$ cat src/rtl/clap_controller.sv
// Clap controller: qualifies claps from a magnitude stream, groups them into timed patterns and
// toggles light_on. Define CLAP_AUTO_OFF_EN to add an auto-off timer for light_on.
module clap_controller #(
    parameter int unsigned DATA_WIDTH      = 16,
    parameter int unsigned HOLD_CYCLES     = 5_000_000,
    parameter int unsigned WINDOW_CYCLES   = 50_000_000,
    parameter int unsigned MAX_CLAPS       = 15,
    parameter int unsigned AUTO_OFF_CYCLES = 500_000_000
) (
    input  logic                  clk,
    input  logic                  rst,
    input  logic                  enable,
    input  logic                  sample_valid,
    input  logic [DATA_WIDTH-1:0] sample_abs,
    input  logic [DATA_WIDTH-1:0] threshold,
    output logic                  clap_pulse,
    output logic [3:0]            clap_count,
    output logic                  pattern_valid,
    output logic [3:0]            pattern_count,
    output logic                  light_on,
    output logic [1:0]            state
);

    localparam int unsigned HoldW = (HOLD_CYCLES > 1) ? $clog2(HOLD_CYCLES) : 1;
    localparam int unsigned WinW  = (WINDOW_CYCLES > 1) ? $clog2(WINDOW_CYCLES) : 1;
    localparam logic [HoldW-1:0] HoldLoad = HoldW'(HOLD_CYCLES - 1);
    localparam logic [WinW-1:0]  WinLoad  = WinW'(WINDOW_CYCLES - 1);
    localparam logic [3:0]       MaxClaps = 4'(MAX_CLAPS);

    if (MAX_CLAPS == 0 || MAX_CLAPS > 15 || HOLD_CYCLES == 0 || WINDOW_CYCLES == 0 ||
        AUTO_OFF_CYCLES == 0) begin : g_param_check
        $error("clap_controller: invalid parameter value");
    end

    typedef enum logic [1:0] {
        StIdle  = 2'd0,
        StArmed = 2'd1,
        StHold  = 2'd2,
        StGap   = 2'd3
    } state_e;

    state_e           state_q;
    logic [HoldW-1:0] hold_q;
    logic [WinW-1:0]  win_q;
    logic             quiet_q;   // a below-hysteresis sample has been seen in this HOLD
    logic             clap;
    logic             quiet;
    logic             close_now;

    assign clap      = sample_valid && (sample_abs > threshold);
    assign quiet     = sample_valid && (sample_abs < (threshold >> 1));
    assign close_now = enable && (state_q == StGap) && !clap && (win_q == '0);
    assign state     = state_q;

`ifdef CLAP_AUTO_OFF_EN
    localparam int unsigned AutoW = ($clog2(AUTO_OFF_CYCLES) > 29) ? $clog2(AUTO_OFF_CYCLES) : 29;
    localparam logic [AutoW-1:0] AutoLoad = AutoW'(AUTO_OFF_CYCLES - 1);
    logic [AutoW-1:0] auto_q;
`endif

    always_ff @(posedge clk or negedge rst) begin
        if (!rst) begin
            state_q       <= StIdle;
            hold_q        <= '0;
            win_q         <= '0;
            quiet_q       <= 1'b0;
            clap_count    <= '0;
            pattern_count <= '0;
            clap_pulse    <= 1'b0;
            pattern_valid <= 1'b0;
            light_on      <= 1'b0;
`ifdef CLAP_AUTO_OFF_EN
            auto_q        <= '0;
`endif
        end else begin
            clap_pulse    <= 1'b0;
            pattern_valid <= 1'b0;
`ifdef CLAP_AUTO_OFF_EN
            // Every pattern close re-arms the timer, which covers every 0->1 of light_on.
            if (close_now) begin
                auto_q <= AutoLoad;
            end else if (light_on) begin
                if (auto_q == '0) begin
                    light_on <= 1'b0;
                end else begin
                    auto_q <= auto_q - AutoW'(1);
                end
            end
`endif
            if (!enable) begin
                state_q    <= StIdle;
                clap_count <= '0;
                hold_q     <= '0;
                win_q      <= '0;
                quiet_q    <= 1'b0;
            end else begin
                case (state_q)
                    StIdle: begin
                        clap_count <= '0;
                        state_q    <= StArmed;
                    end
                    StArmed: begin
                        if (clap) begin
                            clap_pulse <= 1'b1;
                            clap_count <= 4'd1;
                            hold_q     <= HoldLoad;
                            quiet_q    <= 1'b0;
                            state_q    <= StHold;
                        end
                    end
                    StHold: begin
                        if (quiet) begin
                            quiet_q <= 1'b1;
                        end
                        if (hold_q != '0) begin
                            hold_q <= hold_q - HoldW'(1);
                        end else if (quiet_q || quiet) begin
                            win_q   <= WinLoad;
                            state_q <= StGap;
                        end
                    end
                    StGap: begin
                        // A clap on the expiry cycle extends the pattern instead of closing it.
                        if (clap) begin
                            clap_pulse <= 1'b1;
                            if (clap_count != MaxClaps) begin
                                clap_count <= clap_count + 4'd1;
                            end
                            hold_q  <= HoldLoad;
                            win_q   <= '0;
                            quiet_q <= 1'b0;
                            state_q <= StHold;
                        end else if (close_now) begin
                            pattern_valid <= 1'b1;
                            pattern_count <= clap_count;
                            clap_count    <= '0;
                            state_q       <= StArmed;
                            if (clap_count == 4'd2) begin
                                light_on <= ~light_on;
                            end else if (clap_count == 4'd3) begin
                                light_on <= 1'b0;
                            end
                        end else begin
                            win_q <= win_q - WinW'(1);
                        end
                    end
                    default: state_q <= StIdle;
                endcase
            end
        end
    end

endmodule

$ cat config.mk
export PLATFORM = asap7
export DESIGN_NAME = clap_controller
export DESIGN_NICKNAME = d
export VERILOG_FILES = /design/src/rtl/clap_controller.sv
export SDC_FILE = /design/constraint.sdc
export NUM_CORES = 1
export LEC_CHECK = 0
export BUFFER_PORTS_ARGS = -buffer_cell BUFx2_ASAP7_75t_R
export CAP_MARGIN = 20
export CORE_UTILIZATION = 55
export CORNER = BC
export DETAILED_ROUTE_END_ITERATION = 8
export GPL_ROUTABILITY_DRIVEN = 0
export PLACE_DENSITY = 0.79
export SYNTH_ARGS = -nofsm -noshare
export SYNTH_HDL_FRONTEND = slang
export SYNTH_SLANG_ARGS = --single-unit
export TNS_END_PERCENT = 30
$ cat constraint.sdc
# times in ps, capacitances in fF
create_clock -name clk -period 315 [get_ports clk]
set_input_delay 31.5 -clock clk [delete_from_list [all_inputs] [get_ports clk]]
set_output_delay 31.5 -clock clk [all_outputs]
set_load 5 [all_outputs]
==> impl_metrics.tcl, run 1 <==
set metrics [dict create \
    status "completed" \
    powerDensity_nw_per_um2 14500 \
    finClkSkew_ps 2.82 \
    max_freq_mhz 3250 \
    synth-seq-cells 63 \
    placed_cells 694 \
    crit_path_end "win_q[11]" \
    avgRoutedWirePerCell_um 1.75 \
    combPwrFrac_pct 44.1 \
    syn_avg_cell_area_um2 0.132 \
    hold_class "in2reg" \
    htree_levels 3 \
    synthCells 508 \
    tightest_slew_ps 219 \
    initial_core_util_pct 56.4 \
    ctsLongestPathBuffers 2 \
    grtUsagem2_pct 20.2 \
    cap_viol_max_count 0 \
    leakage_uw 0.0383 \
    gr-total-overflow 0 \
    drc_errors 0 \
    finalWorstSetupSlack_ps 7.01 \
    dp_hpwl_um 928 \
    grt_use_total_pct 9.24 \
    min_period_over_period_pct 97.8 \
    r2r-end "win_q[11]" \
    numCtsBuffers 9 \
    netlist_top_cells_count "82 x INVx1, 63 x DFFASRHQNx1, 54 x AO21x1" \
    hold_violations 0 \
    cts_setup_buffers 0 \
    die_area_um2 170 \
    dp_slack_ps 17.3 \
    ir_worst_vdd_v 0.00673 \
    fin_cells 710 \
    vias_per_cell 7.25 \
    grt_max_degree 64 \
    ys_seq_area_share_pct 35.6 \
    r2r_cells 9 \
    cts_resized 0 \
    clock-sinks 63 \
    start_kind "flip-flop" \
    clkLatencyLatePin_ps 46 \
    place.port_buffers 48 \
    synth_area_um2 67.1 \
    rrSetupSlack_ps 7 \
    synthDistinctLibCells 43 \
    cts_tree "done" \
    grt_util_m4_pct 2.62 \
    worstPathRequired_ps 347 \
    yosysMostFrequentCell "INVx1" \
    first_pass_iters 3 \
    cts-root-buf "BUFx4" \
    clkTransAtPathRegs_ps 17 \
    ios 49 \
    syn2layout_area_growth_pct 14.2 \
    finalSetupTns_ps 0 \
    yosys_warnings 1 \
    crit_fanout 26 \
    switching_share_pct 39.9 \
    p_total_uw 1110 \
    core_area_um2 119 \
    grtUsagem3_pct 19.6 \
    timing.rr.start "win_q[1]" \
    rsz0062_at_grt "no" \
    maxSlewHeadroom_pct 31.7 \
    vias 5145 \
    busiest_layer "M2" \
    critical_path.startpoint "win_q[1]" \
    switching_power_uw 443 \
    drtIter0Drc 97 \
    worstSetupPathType "reg2reg" \
    ctsHoldBuffers 0 \
    async_flop_share_pct 100 \
    rows 40 \
    setup_violations 0 \
    grt_first_pass_wirelength_mm 2.08 \
    drive_above_1_share_pct 30.3 \
    period_minus_slack_ps 308 \
    ys.flop_type "DFFASRHQNx1" \
    slew_violations 0 \
    die_x_um 13.0 \
    p_int_uw 666 \
    critPathArrivalTime_ps 340 \
    nets 661 \
    end_kind "flip-flop" \
    clock_power_share_pct 21.7 \
    die_h_um 13.0 \
    final_area_um2 76.7 \
    dpl-instance-area_um2 74.9 \
    synth_top_area_share_pct 35.6 \
    num_antenna_cells 0 \
    wirelength_mm 1.24 \
    seqPwrFrac_pct 34.2 \
    synth.top_cells.by_area "DFFASRHQNx1 36%, AO21x1 7.0%, INVx1 5.3%" \
    yosysTopAreaCell "DFFASRHQNx1" \
    grt_pass1_vias 4710 \
    drtAntennaViolNets 0 \
]
state kept, by name, summed over array words and instances (netlist names):
signal	count
state	2
light_on	1
hold_q	23
clap_count	4
pattern_count	4
quiet_q	1
clap_pulse	1
pattern_valid	1
win_q	26
power by group through the flow:
stage,sequential [uW],combinational (uW),clock [uW]
after floorplan,381,423,0
after global placement,383,479,0
after detailed placement,384,485,0
after CTS,379,486,243
after global routing,383,510,252
final,379,489,241
critical path, cell delays in order, from the launching register on:
cell         delay [ps]
DFFASRHQNx1          51
AND5x2               35
AND4x2               36
AND5x2               36
AND5x2               34
NAND2x1               7
AO21x2               20
AND2x4               32
OA21x2               24
OAI21x1               8
cell families (layout without fill, tap and decap cells):
family	after synthesis	after routing	share of synthesized area, %
fa+ha+maj	3	3	0.586
simple gates	137	137	20.0
buf+inv	102	162	8.66
other cells	1	63	0.0651
compound gates	185	185	31.0
xor+xnor	17	17	4.10
flops	63	63	35.6
per-stage QoR:
stage / utilization (%) / hold WS (ps)
after floorplan: - / 14.6
after global placement: 62.9 / 44.6
after detailed placement: 62.9 / 45.3
after CTS: 64.4 / 14.0
after global routing: 64.4 / 14.1
final: 64.4 / 15.7
layout by cell type, fill, tap and decap left out, types with 2 or more instances in the layout:
cell type / instances
AND2x2: 26
AND3x1: 30
AND4x1: 10
AND4x2: 3
AND5x1: 4
AND5x2: 4
AO21x1: 54
AO22x1: 12
AO22x2: 2
AO32x1: 13
AOI211x1: 3
AOI21x1: 12
AOI22x1: 11
BUFx2: 48
BUFx3: 16
BUFx4: 9
BUFx8: 2
DFFASRHQNx1: 63
INVx1: 82
INVx3: 2
INVx4: 2
MAJx2: 3
NAND2x1: 18
NAND3x1: 2
NOR2x1: 11
OA211x2: 18
OA21x2: 25
OAI21x1: 28
OR2x2: 8
OR3x1: 14
OR4x1: 4
TIEHIx1: 63
XNOR2x1: 2
XNOR2x2: 14
layout make-up:
type                            instances  area (um^2)
Timing Repair Buffer                   64         4.90
Tap cell                               80         2.33
Sequential cell                        63         23.9
Tie cell                               63         2.76
Clock inverter                          4        0.321
Multi-Input combinational cell        342         37.4
Inverter                               82         3.59
Clock buffer                           12         1.50
Fill cell                             608         42.3
worst min path at each step:
stage | from | to | slack (ps) | cells after the start
2_1_floorplan | rst | clap_count[0] | 15 | 0
3_3_place_gp | win_q[21] | win_q[21] | 45 | 1
3_5_place_dp | win_q[21] | win_q[21] | 45 | 1
4_1_cts | enable | hold_q[2] | 14 | 2
5_1_grt | enable | hold_q[19] | 14 | 2
6_report | enable | hold_q[2] | 16 | 2
metal layers:
layer	routed length, um	share of wire, %	vias up
M7	0	0	-
M6	0	0	0
M5	30	2.4	0
M4	120	9.7	28
M3	644	52	297
M2	443	36	2847
M1	-	-	1973
Note: power is estimated with default switching activity, not from simulation.
==> run 2: changes to the inputs <==
--- a/config.mk
+++ b/config.mk
@@ -12,6 +12,7 @@
 export DETAILED_ROUTE_END_ITERATION = 8
 export GPL_ROUTABILITY_DRIVEN = 0
 export PLACE_DENSITY = 0.79
+export SETUP_SLACK_MARGIN = 20.0
 export SYNTH_ARGS = -nofsm -noshare
 export SYNTH_HDL_FRONTEND = slang
 export SYNTH_SLANG_ARGS = --single-unit
==> impl_metrics.tcl, run 2 (synthesis results as in run 1) <==
set metrics [dict create \
    period_minus_slack_ps 293 \
    fin_cells 713 \
    grtUsagem3_pct 19.5 \
    die_area_um2 170 \
    critPathArrivalTime_ps 325 \
    wirelength_mm 1.27 \
    register_area_um2 23.9 \
    multiInputGateArea_um2 37.6 \
    rsz0062_at_grt "yes" \
    combPwrFrac_pct 44.5 \
    status "completed" \
    largest_register_ffs 26 \
    cts_tree "done" \
    placed_cells 693 \
    final_area_um2 77.1 \
    nets 666 \
    ctsLongestPathBuffers 2 \
    ios 49 \
    hold_depth 2 \
    end_kind "flip-flop" \
    finalSetupTns_ps 0 \
    switching_share_pct 38.9 \
    switching_power_uw 431 \
    ctsHoldBuffers 0 \
    htree_levels 3 \
    grt_pass1_vias 4719 \
    core_area_um2 119 \
    start_kind "flip-flop" \
    timing.rr.start "win_q[1]" \
    min_period_over_period_pct 93.1 \
    gr-total-overflow 0 \
    clock-sinks 63 \
    drtAntennaViolNets 0 \
    rrSetupSlack_ps 22 \
    vias 5101 \
    max_freq_mhz 3410 \
    place.port_buffers 48 \
    vias_per_cell 7.15 \
    clock_power_share_pct 20.8 \
    hold_class "in2reg" \
    grt_first_pass_wirelength_mm 2.11 \
    initial_core_util_pct 56.4 \
    hold_violations 0 \
    ir_worst_vdd_v 0.00726 \
    maxSlewHeadroom_pct 23.5 \
    crit_fanout 5 \
    r2r-end "light_on" \
    worstSetupPathType "reg2reg" \
    holdPathEnd "hold_q[19]" \
    num-fill-cells 637 \
    clkTransAtPathRegs_ps 15 \
    seqPwrFrac_pct 34.7 \
    leakage_uw 0.0389 \
    die_h_um 13.0 \
    hp-start "enable" \
    drive_above_1_share_pct 30.6 \
    num_antenna_cells 0 \
    cap_viol_max_count 0 \
    drtIter0Drc 108 \
    busiest_layer "M2" \
    p_int_uw 677 \
    largestRegisters "win_q x26, hold_q x23" \
    grt_util_m4_pct 2.69 \
    numCtsBuffers 9 \
    grt_max_degree 64 \
    finClkSkew_ps 3.23 \
    powerDensity_nw_per_um2 14400 \
    clkLatencyLatePin_ps 46 \
    final_cell_mix "82 x INVx1, 63 x DFFASRHQNx1, 63 x TIEHIx1" \
    worstPathRequired_ps 347 \
    avgRoutedWirePerCell_um 1.78 \
    dp_hpwl_um 933 \
    first_pass_iters 4 \
    grt_use_total_pct 9.38 \
    grtUsagem2_pct 21.0 \
    tightest_slew_ps 245 \
    setup_violations 0 \
    drc_errors 0 \
    die_x_um 13.0 \
    cts-root-buf "BUFx4" \
    final_common_cell "INVx1" \
    syn2layout_area_growth_pct 14.9 \
    r2r_cells 9 \
    top_register "win_q" \
    dpl-instance-area_um2 74.8 \
    slew_violations 0 \
    rows 40 \
]
-- run 2: metal layers --
layer / part of all wire, % / routed length [um]
M3: 52 / 656
M6: 0 / 0
M4: 11 / 133
M5: 2.3 / 29
M7: 0 / 0
M2: 35 / 446
-- run 2: cell type report --
| class | instances | share of cell area [%] |
|---|---|---|
| Timing Repair Buffer | 68 | 6.81 |
| Inverter | 82 | 4.65 |
| Sequential cell | 63 | 31.0 |
| Tie cell | 63 | 3.57 |
| Multi-Input combinational cell | 343 | 48.8 |
| Clock buffer | 14 | 2.19 |
| Tap cell | 80 | 3.02 |
-- run 2: stage by stage --
stage | hold slack [ps] | power [uW] | setup slack [ps] | util [%]
after floorplan | 14.6 | 806 | 17.4 | -
after global placement | 44.7 | 857 | 11.1 | 62.8
after detailed placement | 45.3 | 866 | 8.91 | 62.8
after CTS | 15.4 | 1090 | 17.9 | 64.4
after global routing | 14.4 | 1140 | 14.3 | 64.8
final | 17.1 | 1110 | 21.6 | 64.8
-- run 2: worst max-delay path by stage --
stage | startpoint | endpoint | slack, ps
5_1_grt | win_q[1] | light_on | 14
6_report | win_q[1] | light_on | 22
4_1_cts | win_q[1] | light_on | 18
2_1_floorplan | hold_q[0] | win_q[13] | 17
3_5_place_dp | sample_abs[7] | hold_q[4] | 9
3_3_place_gp | sample_abs[7] | hold_q[4] | 11
-- run 2: timing repair --
| item | 4_1_cts | 5_1_grt |
|---|---|---|
| endpoints found under the setup margin | 6 | 9 |
| setup buffers | 2 | 3 |
| pin swaps | 0 | 1 |
| resized for setup | 1 | 1 |
| cloned | 0 | 1 |
-- run 2: power groups by stage --
stage,sequential (uW),clock [uW],combinational (uW)
CTS,385,232,477
global route,388,241,515
floorplan,381,0,425
detailed placement,391,0,475
finish,384,231,493
global placement,389,0,468
-- run 2: worst max-delay path, cell delays in order, from the launching register on --
cell and delay [ps]:
DFFASRHQNx1 48, AND5x2 34, AND4x2 32, AND5x1 37, AND2x4 20, AND3x1 20
AND2x2 21, AND4x2 30, AND4x1 23, AO21x1 12
